`src/rtl/mem_align.sv`:
```
// Load/store alignment unit between the MIPS MEM stage and the word-wide data memory.
// Formats store lanes and byte enables, extends load lanes, and runs one req/ack access with timeout.
module mem_align #(
  parameter int unsigned TIMEOUT = 255
) (
  input  logic        clk,
  input  logic        rst_n,
  input  logic        start,
  input  logic        we,
  input  logic [1:0]  size,
  input  logic        sext,
  input  logic [31:0] addr,
  input  logic [31:0] wdata,
  output logic        busy,
  output logic        done,
  output logic        err,
  output logic [31:0] rdata,
  output logic        mem_req,
  output logic        mem_we,
  output logic [31:0] mem_addr,
  output logic [3:0]  mem_be,
  output logic [31:0] mem_wdata,
  input  logic        mem_ack,
  input  logic [31:0] mem_rdata
);
  typedef enum logic [1:0] {IDLE = 2'd0, REQ = 2'd1, DONE = 2'd2} state_t;

  localparam logic [7:0] TO_LAST = 8'(TIMEOUT - 1);

  state_t      state_r, state_s;
  logic        we_r, we_s, sext_r, sext_s;
  logic [1:0]  size_r, size_s, lane_r, lane_s;
  logic [7:0]  cnt_r, cnt_s;
  logic        busy_s, done_s, err_s, mem_req_s, mem_we_s;
  logic [31:0] rdata_s, mem_addr_s, mem_wdata_s;
  logic [3:0]  mem_be_s;

  function automatic logic misaligned(input logic [1:0] sz, input logic [1:0] a);
    case (sz)
      2'b00:   misaligned = 1'b0;
      2'b01:   misaligned = a[0];
      2'b10:   misaligned = (a != 2'b00);
      default: misaligned = 1'b1;
    endcase
  endfunction

  function automatic logic [3:0] be_fmt(input logic [1:0] sz, input logic [1:0] a);
    case (sz)
      2'b00:   be_fmt = 4'b0001 << a;
      2'b01:   be_fmt = a[1] ? 4'b1100 : 4'b0011;
      default: be_fmt = 4'b1111;
    endcase
  endfunction

  function automatic logic [31:0] wdata_fmt(input logic [1:0] sz, input logic [31:0] d);
    case (sz)
      2'b00:   wdata_fmt = {4{d[7:0]}};
      2'b01:   wdata_fmt = {2{d[15:0]}};
      default: wdata_fmt = d;
    endcase
  endfunction

  // Shift the addressed lane down to bit 0, then zero/sign-extend it.
  function automatic logic [31:0] load_ext(input logic [1:0] sz, input logic sx,
                                           input logic [1:0] a, input logic [31:0] w);
    logic [31:0] sh;
    sh = w >> {a, 3'b000};
    case (sz)
      2'b00:   load_ext = {{24{sx & sh[7]}}, sh[7:0]};
      2'b01:   load_ext = {{16{sx & sh[15]}}, sh[15:0]};
      default: load_ext = sh;
    endcase
  endfunction

  // Register stage: every output and all FSM state.
  always_ff @(posedge clk or negedge rst_n) begin
    if (!rst_n) begin
      state_r   <= IDLE;
      we_r      <= 1'b0;
      sext_r    <= 1'b0;
      size_r    <= 2'b00;
      lane_r    <= 2'b00;
      cnt_r     <= 8'd0;
      busy      <= 1'b0;
      done      <= 1'b0;
      err       <= 1'b0;
      rdata     <= 32'd0;
      mem_req   <= 1'b0;
      mem_we    <= 1'b0;
      mem_addr  <= 32'd0;
      mem_be    <= 4'b0000;
      mem_wdata <= 32'd0;
    end else begin
      state_r   <= state_s;
      we_r      <= we_s;
      sext_r    <= sext_s;
      size_r    <= size_s;
      lane_r    <= lane_s;
      cnt_r     <= cnt_s;
      busy      <= busy_s;
      done      <= done_s;
      err       <= err_s;
      rdata     <= rdata_s;
      mem_req   <= mem_req_s;
      mem_we    <= mem_we_s;
      mem_addr  <= mem_addr_s;
      mem_be    <= mem_be_s;
      mem_wdata <= mem_wdata_s;
    end
  end

  // Next-state and next-output logic.
  always_comb begin
    state_s     = state_r;
    we_s        = we_r;
    sext_s      = sext_r;
    size_s      = size_r;
    lane_s      = lane_r;
    cnt_s       = cnt_r;
    busy_s      = busy;
    done_s      = 1'b0;
    err_s       = err;
    rdata_s     = rdata;
    mem_req_s   = mem_req;
    mem_we_s    = mem_we;
    mem_addr_s  = mem_addr;
    mem_be_s    = mem_be;
    mem_wdata_s = mem_wdata;
    case (state_r)
      IDLE: begin
        if (start) begin
          we_s   = we;
          sext_s = sext;
          size_s = size;
          lane_s = addr[1:0];
          cnt_s  = 8'd0;
          busy_s = 1'b1;
          if (misaligned(size, addr[1:0])) begin
            state_s = DONE;
            done_s  = 1'b1;
            err_s   = 1'b1;
          end else begin
            state_s     = REQ;
            err_s       = 1'b0;
            mem_req_s   = 1'b1;
            mem_we_s    = we;
            mem_addr_s  = {addr[31:2], 2'b00};
            mem_be_s    = be_fmt(size, addr[1:0]);
            mem_wdata_s = we ? wdata_fmt(size, wdata) : 32'd0;
          end
        end else begin
          busy_s = 1'b0;
        end
      end
      REQ: begin
        // An ack on the timeout edge still completes the access cleanly.
        if (mem_ack || (cnt_r == TO_LAST)) begin
          state_s   = DONE;
          done_s    = 1'b1;
          err_s     = ~mem_ack;
          cnt_s     = 8'd0;
          mem_req_s = 1'b0;
          mem_we_s  = 1'b0;
          mem_be_s  = 4'b0000;
          if (mem_ack && !we_r) begin
            rdata_s = load_ext(size_r, sext_r, lane_r, mem_rdata);
          end else begin
            rdata_s = rdata;
          end
        end else begin
          cnt_s = cnt_r + 8'd1;
        end
      end
      DONE: begin
        state_s = IDLE;
        busy_s  = 1'b0;
      end
      default: begin
        state_s   = IDLE;
        busy_s    = 1'b0;
        mem_req_s = 1'b0;
        mem_we_s  = 1'b0;
        mem_be_s  = 4'b0000;
      end
    endcase
  end
endmodule

```
`config.mk`:
```
export PLATFORM = asap7
export DESIGN_NAME = mem_align
export DESIGN_NICKNAME = d
export VERILOG_FILES = /design/src/rtl/mem_align.sv
export SDC_FILE = /design/constraint.sdc
export NUM_CORES = 1
export LEC_CHECK = 0
export ABC_CLOCK_PERIOD_IN_PS = 490
export BUFFER_PORTS_ARGS = -buffer_cell BUFx2_ASAP7_75t_R
export CORE_MARGIN = 1
export CORE_UTILIZATION = 35
export CORNER = TC
export DETAILED_ROUTE_END_ITERATION = 8
export HOLD_SLACK_MARGIN = 6.0
export MAX_ROUTING_LAYER = M5
export PLACE_DENSITY = 0.67
export REMOVE_ABC_BUFFERS = 1
export SYNTH_ARGS = -nofsm -noshare
export SYNTH_HDL_FRONTEND = slang
export SYNTH_SLANG_ARGS = --single-unit
export TNS_END_PERCENT = 10
```
`constraint.sdc`:
```
# times in ps, capacitances in fF
create_clock -name clk -period 490 [get_ports clk]
set_input_delay 98 -clock clk [delete_from_list [all_inputs] [get_ports clk]]
set_output_delay 98 -clock clk [all_outputs]
set_load 5 [all_outputs]
```
`asap7_excerpts/config.mk`:
```
# Excerpt of asap7/config.mk
# The design's config.mk overrides what is set with ?=.
export DONT_USE_CELLS          = *x1p*_ASAP7* *xp*_ASAP7*
export DONT_USE_CELLS          += SDF* ICG*
export IO_PLACER_H             ?= M4
export IO_PLACER_V             ?= M5
export MIN_ROUTING_LAYER       ?= M2
export MIN_CLK_ROUTING_LAYER   ?= M4
export MAX_ROUTING_LAYER       ?= M7
```
`asap7_excerpts/tech.lef`:
```
# Excerpt of asap7/lef/asap7_tech_1x_201209.lef
LAYER M1
  TYPE ROUTING ;
  DIRECTION VERTICAL ;
  PITCH 0.036 ;
  WIDTH 0.018 ;
END M1
LAYER M2
  TYPE ROUTING ;
  DIRECTION HORIZONTAL ;
  WIDTH 0.018 ;
  PITCH 0.045 0.036 ;
END M2
LAYER M3
  TYPE ROUTING ;
  DIRECTION VERTICAL ;
  PITCH 0.036 ;
  WIDTH 0.018 ;
END M3
LAYER M4
  TYPE ROUTING ;
  DIRECTION HORIZONTAL ;
  PITCH 0.048 ;
  WIDTH 0.024 ;
END M4
LAYER M5
  TYPE ROUTING ;
  DIRECTION VERTICAL ;
  PITCH 0.048 ;
  WIDTH 0.024 ;
END M5
LAYER M6
  TYPE ROUTING ;
  DIRECTION HORIZONTAL ;
  PITCH 0.064 ;
  WIDTH 0.032 ;
END M6
LAYER M7
  TYPE ROUTING ;
  DIRECTION VERTICAL ;
  PITCH 0.064 ;
  WIDTH 0.032 ;
  TYPE ROUTING ;
  DIRECTION VERTICAL ;
END M7
# Excerpt of asap7/lef/asap7sc7p5t_28_R_1x_220121a.lef
SITE asap7sc7p5t
  CLASS CORE ;
  SIZE 0.054 BY 0.270 ;
END asap7sc7p5t
```
`asap7_excerpts/setRC.tcl`:
```
# Excerpt of asap7/setRC.tcl
# Resistance in kohm and capacitance in fF, per um of wire. Final timing uses extracted values instead.
set_layer_rc -layer M2 -resistance 4.62311E-02 -capacitance 1.84542E-01
set_layer_rc -layer M3 -resistance 3.63251E-02 -capacitance 1.53955E-01
set_layer_rc -layer M4 -resistance 2.03083E-02 -capacitance 1.89434E-01
set_layer_rc -layer M5 -resistance 1.93005E-02 -capacitance 1.71593E-01
set_layer_rc -layer M6 -resistance 1.18619E-02 -capacitance 1.76146E-01
set_layer_rc -layer M7 -resistance 1.25311E-02 -capacitance 1.47030E-01
set_wire_rc -signal -resistance 3.23151E-02 -capacitance 1.73323E-01
set_wire_rc -clock -resistance 5.13971E-02 -capacitance 1.44549E-01
```
`asap7_excerpts/cells.lib`:
```
/* An excerpt, not the whole library; the values are those that the flow read. Cells: for some kinds
   of gate, the type with the most total area after synthesis (run 1). It also covers part of the
   worst setup path after synthesis (run 1). Some of that path's arcs have their delay table, in
   full. Of an arc's conditions, only those that set its delay on the path are kept. All files have
   the units and conditions of the first. Other cells, attributes and tables are omitted. */
/* asap7/lib/NLDM/asap7sc7p5t_AO_RVT_TT_nldm_211120.lib.gz */
library (asap7sc7p5t_AO_RVT_TT_nldm_211120) {
  delay_model : table_lookup;
  capacitive_load_unit (1,ff);
  leakage_power_unit : "1pW";
  time_unit : "1ps";
  voltage_unit : "1V";
  nom_temperature : 25;
  nom_voltage : 0.7;
  operating_conditions (PVT_0P7V_25C) {
    process : 1;
    temperature : 25;
    voltage : 0.7;
  }
  lu_table_template (delay_template_7x7_x1) {
    variable_1 : input_net_transition;
    variable_2 : total_output_net_capacitance;
  }
  cell (AO21x1_ASAP7_75t_R) {
    area : 0.08748;
    leakage_power () {
      value : 121.333;
    }
    pin (Y) {
      direction : output;
      function : "(A1 * A2) + (B)";
      max_capacitance : 46.08;
    }
    pin (A1) {
      direction : input;
      capacitance : 0.556025;
    }
    pin (A2) {
      direction : input;
      capacitance : 0.57002;
    }
    pin (B) {
      direction : input;
      capacitance : 0.570737;
    }
  }
  cell (AO22x1_ASAP7_75t_R) {
    area : 0.13122;
    pin (Y) {
      direction : output;
      function : "(A1 * A2) + (B1 * B2)";
      max_capacitance : 46.08;
      timing () {
        related_pin : "B1";
        timing_sense : positive_unate;
        timing_type : combinational;
        when : "(!A1 * A2 * B2)";
        cell_rise (delay_template_7x7_x1) {
          index_1 ("5, 10, 20, 40, 80, 160, 320");
          index_2 ("0.72, 1.44, 2.88, 5.76, 11.52, 23.04, 46.08");
          values ( \
            "20.458, 24.0778, 30.3711, 42.0645, 64.8918, 110.328, 201.09", \
            "21.5785, 25.1825, 31.4919, 43.1819, 66.0168, 111.452, 202.229", \
            "23.7915, 27.3926, 33.689, 45.4041, 68.247, 113.693, 204.466", \
            "27.5009, 31.1866, 37.5823, 49.3288, 72.1956, 117.649, 208.424", \
            "33.0359, 36.8237, 43.3051, 55.1894, 78.2196, 123.649, 214.428", \
            "40.6418, 44.6709, 51.3329, 63.3124, 86.3023, 131.902, 222.786", \
            "50.302, 54.7584, 61.9321, 74.1442, 97.1618, 142.72, 233.739" \
          );
        }
      }
    }
    pin (A1) {
      direction : input;
      capacitance : 0.373286;
    }
    pin (A2) {
      direction : input;
      capacitance : 0.408576;
    }
    pin (B1) {
      direction : input;
      capacitance : 0.396932;
    }
    pin (B2) {
      direction : input;
      capacitance : 0.423442;
    }
  }
}
/* asap7/lib/NLDM/asap7sc7p5t_SEQ_RVT_TT_nldm_220123.lib */
library (asap7sc7p5t_SEQ_RVT_TT_nldm_220123) {
  cell (DFFASRHQNx1_ASAP7_75t_R) {
    area : 0.37908;
    leakage_power () {
      value : 288.555;
    }
    pin (QN) {
      direction : output;
      function : "IQN";
      max_capacitance : 46.08;
    }
    pin (CLK) {
      direction : input;
      capacitance : 0.462899;
    }
    pin (D) {
      direction : input;
      capacitance : 0.561679;
    }
    pin (RESETN) {
      direction : input;
      capacitance : 0.73979;
    }
    pin (SETN) {
      direction : input;
      capacitance : 1.07945;
    }
    ff (IQN,IQNN) {
      clear : "!SETN";
      clocked_on : "CLK";
      next_state : "!D";
      preset : "!RESETN";
    }
  }
}
/* asap7/lib/NLDM/asap7sc7p5t_SIMPLE_RVT_TT_nldm_211120.lib.gz */
library (asap7sc7p5t_SIMPLE_RVT_TT_nldm_211120) {
  lu_table_template (delay_template_7x7_x1) {
    variable_1 : input_net_transition;
    variable_2 : total_output_net_capacitance;
  }
  cell (AND2x2_ASAP7_75t_R) {
    area : 0.08748;
    leakage_power () {
      value : 149.786;
    }
    pin (Y) {
      direction : output;
      function : "(A * B)";
      max_capacitance : 92.16;
    }
    pin (A) {
      direction : input;
      capacitance : 0.483326;
    }
    pin (B) {
      direction : input;
      capacitance : 0.526322;
    }
  }
  cell (AND3x1_ASAP7_75t_R) {
    area : 0.08748;
    pin (Y) {
      direction : output;
      function : "(A * B * C)";
      max_capacitance : 46.08;
      timing () {
        related_pin : "C";
        timing_sense : positive_unate;
        timing_type : combinational;
        cell_rise (delay_template_7x7_x1) {
          index_1 ("5, 10, 20, 40, 80, 160, 320");
          index_2 ("0.72, 1.44, 2.88, 5.76, 11.52, 23.04, 46.08");
          values ( \
            "23.3016, 27.0503, 33.5195, 45.324, 68.1895, 113.614, 204.341", \
            "24.2844, 28.0267, 34.4878, 46.3021, 69.1707, 114.61, 205.326", \
            "26.0358, 29.7683, 36.2138, 48.0218, 70.8849, 116.319, 207.043", \
            "28.9377, 32.7618, 39.3041, 51.1692, 74.0579, 119.489, 210.214", \
            "33.3822, 37.2865, 43.9505, 56.0574, 79.0223, 124.483, 215.224", \
            "39.6781, 43.7865, 50.6245, 62.7533, 85.8418, 131.498, 222.377", \
            "48.1156, 52.6303, 59.9047, 72.4038, 95.6326, 141.312, 232.267" \
          );
        }
      }
    }
    pin (A) {
      direction : input;
      capacitance : 0.589755;
    }
    pin (B) {
      direction : input;
      capacitance : 0.553015;
    }
    pin (C) {
      direction : input;
      capacitance : 0.55229;
    }
  }
}
```
Cells and area after synthesis (run 1), for the excerpt's cell types --
Instances and area:
- DFFASRHQNx1 | count 119, total area 45.111 µm²
- AO21x1 | count 107, total area 9.360 µm²
- AND2x2 | count 61, total area 5.336 µm²
- AND3x1 | count 38, total area 3.324 µm²
- AO22x1 | count 22, total area 2.887 µm²
- types not in the excerpt (29) | count 291, total area 23.415 µm²
- all cells | count 638, total area 89.434 µm²

Slew, load and delay along the worst setup path after synthesis (run 1) --
OpenSTA, ideal clock, no wires.
Launch: path kind input to register, input arrival 98.0 ps
Arcs:
- AND3x1 | timing arc C to Y, edge in and out rise to rise, slew at the input 0.0 ps, load capacitance 3.74 fF, arc delay 36.1 ps
- AND2x2 | timing arc B to Y, edge in and out rise to rise, slew at the input 38.5 ps, load capacitance 1.99 fF, arc delay 30.2 ps
- AND2x2 | timing arc B to Y, edge in and out rise to rise, slew at the input 14.9 ps, load capacitance 1.72 fF, arc delay 23.2 ps
- BUFx2 | timing arc A to Y, edge in and out rise to rise, slew at the input 13.1 ps, load capacitance 4.09 fF, arc delay 25.8 ps
- BUFx2 | timing arc A to Y, edge in and out rise to rise, slew at the input 21.9 ps, load capacitance 3.97 fF, arc delay 28.3 ps
- AO22x1 | timing arc B1 to Y, edge in and out rise to rise, slew at the input 21.5 ps, load capacitance 0.56 fF, arc delay 23.3 ps
At the end point: data arrival time 264.9 ps, data required time 469.0 ps, slack 204.1 ps

==> results of run 1 <==
-- cells in the mapped netlist --
cell         instances  area (um2)
DFFASRHQNx1        119        45.1
INVx1              117        5.12
AO21x1             107        9.36
AND2x2              61        5.34
AND3x1              38        3.32
BUFx2               36        2.62
AO22x1              22        2.89
OA211x2             18        2.10
OR2x2               17        1.49
AO221x1             16        2.33
NAND2x1             15        1.31
AO32x1              10        1.17
OA21x2              10        1.02
AOI22x1              8        1.17
OAI21x1              7       0.816
OR4x1                5       0.510
AOI21x1              4       0.467
NOR2x1               4       0.350
OAI22x1              4       0.583
BUFx3                3       0.262
OR3x1                3       0.262
XOR2x2               2       0.321
AND4x1               1       0.102
AND5x1               1       0.117
AO211x2              1       0.233
AO21x2               1       0.102
AOI211x1             1       0.175
AOI221x1             1       0.204
BUFx6f               1       0.146
INVx2                1      0.0583
NAND2x2              1       0.146
OA22x2               1       0.146
TIEHIx1              1      0.0437
TIELOx1              1      0.0437
-- sequential cells by signal, summed over array words and instances (netlist names) --
signal and count:
busy 1, we_r 1, size_r 2, done 1, err 1, mem_wdata 32, mem_we 1, sext_r 1
state_r 2, rdata 32, mem_req 1, cnt_r 8, mem_addr 30, lane_r 2, mem_be 4
-- path summary, 6_finish.rpt --
path | slack (ps) | cells past startpoint | endpoint | startpoint
min in group asynchronous | 39 | 1 | rdata[8] | rst_n
worst max register to register | 156 | 6 | rdata[18] | lane_r[1]
worst min register to register | 56 | 1 | mem_req | mem_req
worst max-delay path | 156 | 6 | rdata[18] | lane_r[1]
worst min-delay path | 36 | 2 | err | mem_ack
max in group asynchronous | 321 | 2 | mem_be[0] | rst_n
-- cell type report --
type                       instances  share of cell area
clock buffer                      19              0.0311
timing repair buffer             217               0.138
sequential                       119               0.385
multi-input combinational        359               0.308
inverter                         118              0.0442
clock inverter                    13              0.0203
tie                              121              0.0452
tap                              116              0.0289
-- per-stage QoR --
stage	total power, mW	instances	hold slack, ps	TNS [ps]	worst slack, ps
finish	1.32	1082	36.2	0	156
global route	1.37	1082	32.1	0	145
CTS	1.33	1082	34.8	0	159
detailed placement	1.02	1050	57.0	0	112
global placement	1.01	1050	56.7	0	115
floorplan	0.841	717	54.8	-382	-16.4
-- logic make-up (layout without fill, tap and decap cells) --
kind of cell / Yosys count / in the layout / synth area share
DFF: 119 / 119 / 0.504
and+or+nand+nor: 146 / 146 / 0.145
AOI/OAI and AO/OA: 211 / 211 / 0.254
xor gates and xnor gates: 2 / 2 / 0.00359
buffers and inverters: 158 / 367 / 0.0918
other: 2 / 121 / 0.000978
-- power by group --
group | switching, mW | leakage, nW | internal, mW
Sequential | 0.0413 | 19.4 | 0.382
Clock | 0.143 | 7.06 | 0.169
Combinational | 0.362 | 52.1 | 0.222
-- layer usage --
| layer | track usage | wire length [um] | vias up |
|---|---|---|---|
| M7 | - | 0 | - |
| M3 | 0.145 | 956 | 580 |
| M2 | 0.210 | 866 | 3862 |
| M5 | 0.0211 | 66 | 0 |
| M4 | 0.0448 | 360 | 85 |
| M1 | - | - | 2650 |
| M6 | - | 0 | 0 |
==> results.rst, run 1 <==
.. list-table::
   :header-rows: 1

   * - Metric
     - Value
   * - Status
     - completed
   * - Detailed placement HPWL
     - around 1600 um
   * - Leading cell types in the layout, fill and taps excluded
     - BUFx2, DFFASRHQNx1, TIEHIx1, INVx1, AO21x1
   * - Biggest cell delay along the critical path
     - 56 ps
   * - Number of buffer cells added on primary ports
     - 206
   * - Ys Warns
     - 1
   * - Fmax
     - 2.99 GHz
   * - Ordered cell list for the critical path
     - BUFx3, INVx1, AND2x2, AO22x1, OA211x2, AO221x1
   * - Starting Density
     - 0.359
   * - Sequential standard cell area
     - 45.1 um2
   * - VDD IR max
     - 3900 uV
   * - N_diodes
     - 0
   * - Transition time at the pin with the least slew margin
     - 200 ps
   * - Share of cells above drive strength 1
     - 0.375
   * - Final critical path time including I/O delays and setup
     - 334 ps
   * - Pre-Repair DR Iteration Count
     - 4
   * - Hold Crit Class
     - in2reg
   * - DIE HEIGHT
     - between 15 and 20 um
   * - Maximum fanout along the worst path
     - 20
   * - Final instance area
     - 117 um2
   * - Commonest non-fill, non-tap cell in the layout
     - BUFx2
   * - Clock latency on the worst-skew pair
     - about 84 ps
   * - Crit Path Category
     - reg2reg
   * - Relative max-transition margin
     - 0.376
   * - Total cell area at the placement stage
     - ~110 um2
   * - Area of combinational cells with multiple inputs
     - 36.0 um2
   * - CTS tree
     - built
   * - Required time of the critical path
     - between 500 and 600 ps
   * - Share of synthesized area occupied by flip-flops and latches
     - 0.504
   * - Crit-path leading delay family
     - compound AO/OA/AOI/OAI gates
   * - Leakage Power
     - around 80 nW
   * - Post-layout utilization of the core
     - 0.469
   * - Die area
     - about 320 um2
   * - Unrepaired setup endpoints after global routing
     - no
   * - Number of buffers inserted by hold repair at cts
     - 0
   * - Global-route total usage across every layer
     - 0.110
   * - Die boundary width
     - about 18 um
   * - Synth Area per Inst
     - approximately 0.14 um2
   * - Type of element launching the critical path
     - flip-flop
   * - Number of distinct library cells after synthesis
     - 34
   * - Final cycle utilization of the critical path
     - 0.682
   * - Yosys reg bits
     - 119
   * - Crit path max-delay cell type
     - OA211x2
   * - Total buffers and inverters traversed by the critical path
     - 2
   * - Clk Tree Root Cell
     - BUFx4
   * - Arrival time reported for the critical path endpoint
     - about 400 ps
   * - Layout filler cell count
     - around 1300
   * - Final Hold Fails
     - 0
   * - Total number of placement rows
     - 58
   * - Bufs on Longest Clock Path
     - 2
   * - Total vias in the final route
     - a little over 7000
   * - Vias in the first global route
     - between 6000 and 7000
   * - Post-CTS Setup Inserts
     - 0
   * - Number of maximum-capacitance violations
     - 0
   * - Detail-routed via count per cell
     - 6.63
   * - Last weighted congestion value of the routability-driven placer
     - ~0.60
   * - Post-Syn Instances
     - approximately 640
   * - Final worst clock skew
     - slightly below 7 ps
   * - Critical path capture point type
     - flip-flop
   * - Number of CTS-inserted buffers
     - 17
   * - Count of nets after finishing
     - 1057
   * - Initial drt markers
     - approximately 220
   * - Avg WL per Cell
     - just over 2 um
   * - Total power per unit cell area
     - 11300 mW/mm2
   * - WL final
     - around 2300 um
   * - Cts repair resizes
     - 0
   * - Syn Std Cell Area
     - between 80 and 90 um2
   * - Global-route wire length before repair
     - between 3000 and 4000 um
   * - Core Footprint
     - about 250 um2
   * - Number of pins with negative max-slew slack in the final report
     - 0
   * - Count of H-tree levels built during CTS
     - 4
   * - Syn-to-layout area delta
     - 31.0%
   * - Total congestion overflow
     - 0
   * - Setup violations, final
     - 0
   * - Pin count of the biggest net entering global routing
     - slightly below 60
   * - Remaining design rule violation count
     - 0
   * - Count of boundary I/O pins
     - ~210
   * - Clk pin slew, worst setup/hold paths
     - 15 ps
   * - Final ANT Viol Nets
     - 0
   * - Clock Sinks
     - around 120
Note: power is estimated with default switching activity, not from simulation.
==> run 2, diff against run 1 <==
--- a/config.mk
+++ b/config.mk
@@ -5,7 +5,8 @@
 export SDC_FILE = /design/constraint.sdc
 export NUM_CORES = 1
 export LEC_CHECK = 0
-export ABC_CLOCK_PERIOD_IN_PS = 490
+export ABC_AREA = 1
+export ABC_CLOCK_PERIOD_IN_PS = 290
 export BUFFER_PORTS_ARGS = -buffer_cell BUFx2_ASAP7_75t_R
 export CORE_MARGIN = 1
 export CORE_UTILIZATION = 35
@@ -13,7 +14,7 @@
 export DETAILED_ROUTE_END_ITERATION = 8
 export HOLD_SLACK_MARGIN = 6.0
 export MAX_ROUTING_LAYER = M5
-export PLACE_DENSITY = 0.67
+export PLACE_DENSITY = 0.68
 export REMOVE_ABC_BUFFERS = 1
 export SYNTH_ARGS = -nofsm -noshare
 export SYNTH_HDL_FRONTEND = slang
==> constraint.sdc (replaced) <==
# times in ps, capacitances in fF
create_clock -name clk -period 290 [get_ports clk]
set_input_delay 58 -clock clk [delete_from_list [all_inputs] [get_ports clk]]
set_output_delay 58 -clock clk [all_outputs]
set_load 5 [all_outputs]
==> run 2 against run 1 <==
Clock power increased by 66%. Worst hold slack got worse by 24 ps. Highest routed layer unchanged. Synthesized cell count increased by 14%.
==> results.rst, run 2 <==
.. list-table::
   :header-rows: 1

   * - Metric
     - Value
   * - Status
     - completed (unchanged)
   * - Total congestion overflow
     - 0 (unchanged)
   * - Area of combinational cells with multiple inputs
     - 41.6 um2 (was 36.0 um2)
   * - Die area
     - 349 um2 (was 323 um2)
   * - Avg WL per Cell
     - 1.84 um (was 2.08 um)
   * - Relative max-transition margin
     - 0.622 (was 0.376)
   * - Core Footprint
     - 274 um2 (was 249 um2)
   * - Clk Tree Root Cell
     - BUFx4 (unchanged)
   * - Arrival time reported for the critical path endpoint
     - 339 ps (was 408 ps)
   * - Unrepaired setup endpoints after global routing
     - no (unchanged)
   * - Total length of routed M4 wires
     - 269 um (was 360 um)
   * - Number of pins with negative max-slew slack in the final report
     - 0 (unchanged)
   * - M2 WL
     - 948 um (was 866 um)
   * - Total vias in the final route
     - 7483 (was 7177)
   * - M3 WL post-DR
     - 988 um (was 956 um)
   * - Setup violations, final
     - 0 (unchanged)
   * - Clk pin slew, worst setup/hold paths
     - 18 ps (was 15 ps)
   * - Maximum fanout along the worst path
     - 40 (was 20)
   * - Commonest cells in the netlist
     - INVx1, DFFASRHQNx1, NAND2x1, OA21x2, NOR2x1 (was DFFASRHQNx1, INVx1, AO21x1, AND2x2, AND3x1)
   * - Die boundary width
     - 18.7 um (was 18.0 um)
   * - Final worst clock skew
     - 5.25 ps (was 6.78 ps)
   * - Most common cell in the netlist
     - INVx1 (was DFFASRHQNx1)
   * - Share of flip-flops with an asynchronous set or reset
     - 1.00 (unchanged)
   * - Vias in the first global route
     - 6982 (was 6593)
   * - Share of cells above drive strength 1
     - 0.373 (was 0.375)
   * - CTS tree
     - built (unchanged)
   * - Hold slack
     - 12.3 ps (was 36.2 ps)
   * - Number of CTS-inserted buffers
     - 17 (unchanged)
   * - Final critical path time including I/O delays and setup
     - 279 ps (was 334 ps)
   * - Global-route wire length before repair
     - 3580 um (was 3510 um)
   * - Count of boundary I/O pins
     - 209 (unchanged)
   * - Initial drt markers
     - 129 (was 222)
   * - Ys Warns
     - 1 (unchanged)
   * - Pre-Repair DR Iteration Count
     - 3 (was 4)
   * - Remaining design rule violation count
     - 0 (unchanged)
   * - Total cell area at the placement stage
     - 121 um2 (was 111 um2)
   * - VDD IR max
     - 9470 uV (was 3900 uV)
   * - Setup ws final
     - 11.1 ps (was 156 ps)
   * - Commonest non-fill, non-tap cell in the layout
     - BUFx2 (unchanged)
   * - Yosys reg bits
     - 119 (unchanged)
   * - DIE HEIGHT
     - 18.7 um (was 18.0 um)
   * - Layout filler cell count
     - 1433 (was 1296)
   * - Clock Sinks
     - 119 (unchanged)
   * - Count of H-tree levels built during CTS
     - 4 (unchanged)
   * - Cell taking the most area after synthesis
     - DFFASRHQNx1 (unchanged)
   * - Post-Syn Instances
     - 730 (was 638)
   * - Total number of placement rows
     - 61 (was 58)
   * - Most common flop cell mapped by yosys
     - DFFASRHQNx1 (unchanged)
   * - Number of maximum-capacitance violations
     - 0 (unchanged)
   * - Final ANT Viol Nets
     - 0 (unchanged)
   * - Bufs on Longest Clock Path
     - 2 (unchanged)
   * - Final instance area
     - 130 um2 (was 117 um2)
   * - Crit Path Category
     - reg2reg (unchanged)
   * - N_diodes
     - 0 (unchanged)
   * - Uppermost signal routing layer after detailed routing
     - M5 (unchanged)
   * - Total power per unit cell area
     - 20100 mW/mm2 (was 11300 mW/mm2)
   * - Starting Density
     - 0.356 (was 0.359)
   * - Transition time at the pin with the least slew margin
     - 121 ps (was 200 ps)
   * - Critical path capture point type
     - flip-flop (unchanged)
   * - Count of nets after finishing
     - 1217 (was 1057)
   * - Final cycle utilization of the critical path
     - 0.962 (was 0.682)
   * - Leakage Power
     - 89.6 nW (was 78.5 nW)
   * - Global-route total usage across every layer
     - 0.106 (was 0.110)
   * - Clock latency on the worst-skew pair
     - 83 ps (was 84 ps)
   * - Syn Std Cell Area
     - 97.4 um2 (was 89.4 um2)
   * - Final Hold Fails
     - 0 (unchanged)
   * - Synth Area per Inst
     - 0.133 um2 (was 0.140 um2)
   * - Post-layout utilization of the core
     - 0.474 (was 0.469)
   * - Fmax
     - 3.59 GHz (was 2.99 GHz)
   * - Registers with the most flip-flops
     - mem_wdata x32, rdata x32, mem_addr x30 (unchanged)
   * - Syn-to-layout area delta
     - 33.3% (was 31.0%)
   * - Leading cell types in the layout, fill and taps excluded
     - BUFx2, INVx1, DFFASRHQNx1, TIEHIx1, NAND2x1 (was BUFx2, DFFASRHQNx1, TIEHIx1, INVx1, AO21x1)
   * - Detailed placement HPWL
     - 1730 um (was 1630 um)
   * - Hold Crit Class
     - in2reg (unchanged)
   * - Type of element launching the critical path
     - flip-flop (unchanged)
   * - Share of synthesized area occupied by flip-flops and latches
     - 0.463 (was 0.504)
   * - Placement-stage worst setup slack
     - 19.8 ps (was 112 ps)
   * - Last weighted congestion value of the routability-driven placer
     - 0.592 (was 0.604)
   * - Number of distinct library cells after synthesis
     - 27 (was 34)
   * - WL final
     - 2300 um (was 2250 um)
   * - Pin count of the biggest net entering global routing
     - 41 (was 59)
   * - Cts repair resizes
     - 0 (unchanged)
   * - Sequential standard cell area
     - 45.1 um2 (unchanged)
   * - Portion of synthesized cell area occupied by the leading cell type
     - 0.463 (was 0.504)
   * - Detail-routed via count per cell
     - 6.00 (was 6.63)
   * - Required time of the critical path
     - 350 ps (was 564 ps)
   * - Number of buffer cells added on primary ports
     - 206 (unchanged)
   * - Top area cells in the synthesized netlist
     - DFFASRHQNx1, OA21x2, NAND2x1, INVx1, NOR2x1 (was DFFASRHQNx1, AO21x1, AND2x2, INVx1, AND3x1)
run 2: cell types whose count changed in the layout (fill, tap and decap cells not counted), moves of 22 or more:
cell / previous run / this run
NOR2x1: 4 / 64
NAND2x1: 15 / 81
AOI21x1: 4 / 40
AO22x1: 22 / 0
OA21x2: 10 / 80
OAI21x1: 7 / 35
AND2x2: 61 / 13
AO21x1: 107 / 30
BUFx2: 206 / 257
INVx1: 117 / 160
run 2: metal layers:
metal  vias up  track usage
M1        2912            -
M2        4011        0.198
M3         466        0.144
M4          94       0.0394
M5           0       0.0227
M6           0            -
M7           -            -
run 2: worst paths after layout:
check	cells past startpoint	start	slack (ps)	to
worst min-delay path	3	addr[29]	12	mem_addr[29]
worst min register to register	1	mem_we	57	mem_we
worst max-delay path	5	state_r[0]	11	rdata[21]
worst max register to register	5	state_r[0]	11	rdata[21]
min in group asynchronous	3	rst_n	17	cnt_r[6]
max in group asynchronous	4	rst_n	164	mem_wdata[28]
run 2: layout make-up:
cell class / instances / area share
clock inverters: 15 / 0.0147
tie cells: 121 / 0.0408
well taps: 122 / 0.0274
multi-input cells: 409 / 0.320
repair buffers: 283 / 0.169
clock buffers: 17 / 0.0259
flip-flops and latches: 119 / 0.347
inverters: 162 / 0.0551
run 2: kinds of logic (layout without fill, tap and decap cells):
| family | Yosys count | count (layout) | synth area share |
|---|---|---|---|
| and+or+nand+nor | 194 | 194 | 0.180 |
| AOI/OAI and AO/OA | 212 | 212 | 0.242 |
| buffers and inverters | 200 | 477 | 0.110 |
| other | 2 | 121 | 0.000898 |
| xor gates and xnor gates | 3 | 3 | 0.00494 |
| DFF | 119 | 119 | 0.463 |
run 2: what timing repair did:
item,CTS,global route
setup endpoints to repair,0,0
endpoints found under the hold margin,75,11
hold buffers,45,7
setup buffers,0,0
run 2: power breakdown:
part | switching (mW) | leakage, nW | internal [mW]
Combinational | 0.771 | 62.1 | 0.488
Sequential | 0.120 | 20.6 | 0.709
Clock | 0.246 | 6.86 | 0.271
run 2: critical path, stage by stage, from the launching register on:
cell,delay (ps)
DFFASRHQNx1,77
NOR2x1,29
AND3x1,41
BUFx6f,38
NOR2x1,28
AOI21x1,17
run 2: metrics by stage:
step	std cells	total power, mW	setup TNS [ps]
5_1_grt	1248	2.70	0
3_3_place_gp	1164	2.09	0
3_5_place_dp	1164	2.09	0
2_1_floorplan	811	1.75	-11468
6_report	1248	2.61	0
4_1_cts	1241	2.62	0
==> run 3, diff against run 2 <==
--- a/config.mk
+++ b/config.mk
@@ -5,7 +5,7 @@
 export SDC_FILE = /design/constraint.sdc
 export NUM_CORES = 1
 export LEC_CHECK = 0
-export ABC_AREA = 1
+export ABC_AREA = 0
 export ABC_CLOCK_PERIOD_IN_PS = 290
 export BUFFER_PORTS_ARGS = -buffer_cell BUFx2_ASAP7_75t_R
 export CORE_MARGIN = 1
@@ -14,7 +14,7 @@
 export DETAILED_ROUTE_END_ITERATION = 8
 export HOLD_SLACK_MARGIN = 6.0
 export MAX_ROUTING_LAYER = M5
-export PLACE_DENSITY = 0.68
+export PLACE_DENSITY = 0.69
 export REMOVE_ABC_BUFFERS = 1
 export SYNTH_ARGS = -nofsm -noshare
 export SYNTH_HDL_FRONTEND = slang
==> run 3 against run 2 <==
Critical path depth is the same. Clock skew grew 0.21 ps. Worst hold slack lost 1.0 ps. Sequential power shrank 13%. First-iteration DRC count grew 25%. Count of clock-buffer cells in the layout grew 3. Global-route usage grew 0.62 points. Setup slack gained 2.9 ps. Via count grew 0.21%. Largest cell class unchanged. Highest routed layer unchanged.
==> results.rst, run 3 (same netlist as run 1, synthesis figures left out) <==
.. list-table::
   :header-rows: 1

   * - Metric
     - Value
   * - Detail-routed via count per cell
     - 6.54 (was 6.00)
   * - M3 WL post-DR
     - 981 um (was 988 um)
   * - Total power per unit cell area
     - 18500 mW/mm2 (was 20100 mW/mm2)
   * - Final cycle utilization of the critical path
     - 0.952 (was 0.962)
   * - Clock share of power
     - 0.228 (was 0.198)
   * - Net switching power of the design
     - 920 uW (was 1.14 mW)
   * - Final Total Pwr
     - 2.24 mW (was 2.61 mW)
   * - Arrival time reported for the critical path endpoint
     - 332 ps (was 339 ps)
   * - Maximum fanout along the worst path
     - 8 (was 40)
   * - Global-route wire length before repair
     - 3570 um (was 3580 um)
   * - Part of the total power dissipated in sequential elements
     - 0.320 (was 0.319)
   * - Layout filler cell count
     - 1308 (was 1433)
   * - N_diodes
     - 0 (unchanged)
   * - Bufs on Longest Clock Path
     - 2 (unchanged)
   * - Core Footprint
     - 249 um2 (was 274 um2)
   * - Avg WL per Cell
     - 2.02 um (was 1.84 um)
   * - Final worst clock skew
     - 5.46 ps (was 5.25 ps)
   * - Proportion of total power due to net switching
     - 0.411 (was 0.436)
   * - Setup violations, final
     - 0 (unchanged)
   * - Total length of routed M4 wires
     - 371 um (was 269 um)
   * - Total congestion overflow
     - 0 (unchanged)
   * - Commonest non-fill, non-tap cell in the layout
     - BUFx2 (unchanged)
   * - Last weighted congestion value of the routability-driven placer
     - 0.590 (was 0.592)
   * - Internal Pwr Total
     - 1.32 mW (was 1.47 mW)
   * - Total negative slack for setup checks
     - 0 ps (unchanged)
   * - Number of pins with negative max-slew slack in the final report
     - 0 (unchanged)
   * - Clock latency on the worst-skew pair
     - 83 ps (about the same)
   * - Status
     - completed (unchanged)
   * - Total vias in the final route
     - 7499 (was 7483)
   * - Required time of the critical path
     - 346 ps (was 350 ps)
   * - Area of combinational cells with multiple inputs
     - 36.0 um2 (was 41.6 um2)
   * - Pre-Repair DR Iteration Count
     - 4 (was 3)
   * - Hold Crit Class
     - in2reg (unchanged)
   * - Clock Sinks
     - 119 (unchanged)
   * - Leakage Power
     - 83.8 nW (was 89.6 nW)
   * - Sequential standard cell area
     - 45.1 um2 (unchanged)
   * - Uppermost signal routing layer after detailed routing
     - M5 (unchanged)
   * - Share of cells above drive strength 1
     - 0.414 (was 0.373)
   * - Count of boundary I/O pins
     - 209 (unchanged)
   * - Vias in the first global route
     - 6971 (was 6982)
   * - WL final
     - 2320 um (was 2300 um)
   * - Starting Density
     - 0.359 (was 0.356)
   * - Clk pin slew, worst setup/hold paths
     - 15 ps (was 18 ps)
   * - Final Hold Fails
     - 0 (unchanged)
   * - Fmax
     - 3.62 GHz (was 3.59 GHz)
   * - Die area
     - 323 um2 (was 349 um2)
   * - Detailed placement HPWL
     - 1690 um (was 1730 um)
   * - CTS tree
     - built (unchanged)
   * - Initial drt markers
     - 161 (was 129)
   * - Transition time at the pin with the least slew margin
     - 138 ps (was 121 ps)
   * - Crit Path Category
     - reg2reg (unchanged)
   * - Pin count of the biggest net entering global routing
     - 45 (was 41)
   * - Cts repair resizes
     - 0 (unchanged)
   * - Final critical path time including I/O delays and setup
     - 276 ps (was 279 ps)
   * - Type of element launching the critical path
     - flip-flop (unchanged)
   * - Final ANT Viol Nets
     - 0 (unchanged)
   * - Count of H-tree levels built during CTS
     - 4 (unchanged)
   * - Total number of placement rows
     - 58 (was 61)
   * - Number of CTS-inserted buffers
     - 17 (unchanged)
   * - DIE HEIGHT
     - 18.0 um (was 18.7 um)
   * - Remaining design rule violation count
     - 0 (unchanged)
   * - Syn-to-layout area delta
     - 35.5% (was 33.3%)
   * - Critical path capture point type
     - flip-flop (unchanged)
   * - Clk Tree Root Cell
     - BUFx4 (unchanged)
   * - Unrepaired setup endpoints after global routing
     - no (unchanged)
   * - Global-route total usage across every layer
     - 0.113 (was 0.106)
   * - Count of nets after finishing
     - 1122 (was 1217)
   * - M2 WL
     - 875 um (was 948 um)
   * - Registers with the most flip-flops
     - mem_wdata x32, rdata x32, mem_addr x30 (unchanged)
   * - Number of buffer cells added on primary ports
     - 206 (unchanged)
   * - Relative max-transition margin
     - 0.569 (was 0.622)
   * - VDD IR max
     - 7930 uV (was 9470 uV)
   * - Die boundary width
     - 18.0 um (was 18.7 um)
   * - Part of the power in combinational logic
     - 0.452 (was 0.483)
   * - Leading cell types in the layout, fill and taps excluded
     - BUFx2, DFFASRHQNx1, TIEHIx1, INVx1, AO21x1 (was BUFx2, INVx1, DFFASRHQNx1, TIEHIx1, NAND2x1)
   * - Number of maximum-capacitance violations
     - 0 (unchanged)
-- run 3: cell types whose count changed in the layout (fill, tap and decap cells not counted), sizes merged, moves of 36 or more --
cell	before	now
OA21	80	10
NAND2	85	16
AOI21	40	4
AND2	13	61
INV	175	129
NOR2	66	4
AO21	30	108
-- run 3: what timing repair did --
| action | in CTS | in global routing |
|---|---|---|
| endpoints found under the setup margin | 0 | 0 |
| setup buffers | 0 | 0 |
| hold buffers | 49 | 0 |
| hold endpoints to repair | 75 | 0 |
-- run 3: power by group through the flow --
stage          clock network [mW]  logic [mW]  registers (mW)
5_1_grt                     0.531        1.06           0.726
2_1_floorplan                   0       0.693           0.728
3_3_place_gp                    0        1.00           0.724
3_5_place_dp                    0        1.00           0.726
4_1_cts                     0.516        1.02           0.718
6_report                    0.512        1.01           0.718
-- run 3: final timing paths --
kind,from,endpoint,slack [ps],cells past startpoint
setup / recovery,lane_r[0],rdata[13],14,5
hold / removal,addr[1],mem_be[3],11,3
hold reg to reg,rdata[15],rdata[15],57,1
setup reg to reg,lane_r[0],rdata[13],14,5
max in group asynchronous,rst_n,mem_wdata[4],218,3
min in group asynchronous,rst_n,mem_addr[17],13,3
-- run 3: layout make-up --
| cell class | count | share of cell area |
|---|---|---|
| inverter | 118 | 0.0427 |
| timing repair buffer | 282 | 0.174 |
| tie | 121 | 0.0437 |
| clock buffer | 20 | 0.0304 |
| multi-input combinational | 359 | 0.297 |
| sequential | 119 | 0.372 |
| tap | 116 | 0.0279 |
| clock inverter | 12 | 0.0113 |
-- run 3: layer usage --
layer	up-vias	global-route usage
M2	4033	0.202
M5	0	0.0270
M7	-	-
M1	2780	-
M3	594	0.152
M6	0	-
M4	92	0.0485
-- run 3: through the flow --
step           hold slack [ps]  cells  area [um2]   util  setup slack, ps
2_1_floorplan             36.8    717        91.6      -             -177
3_3_place_gp              56.9   1066         113  0.451             3.98
3_5_place_dp              57.5   1066         113  0.451            -1.47
4_1_cts                   7.05   1147         121  0.486             16.6
5_1_grt                   6.58   1147         121  0.486             6.96
6_report                  11.3   1147         121  0.486             14.1
-- run 3: critical path: stages (launching register included) --
cell         delay, ps
DFFASRHQNx1         77
INVx2               24
AO21x1              28
AND5x1              44
AOI211x1            41
AOI22x1             32
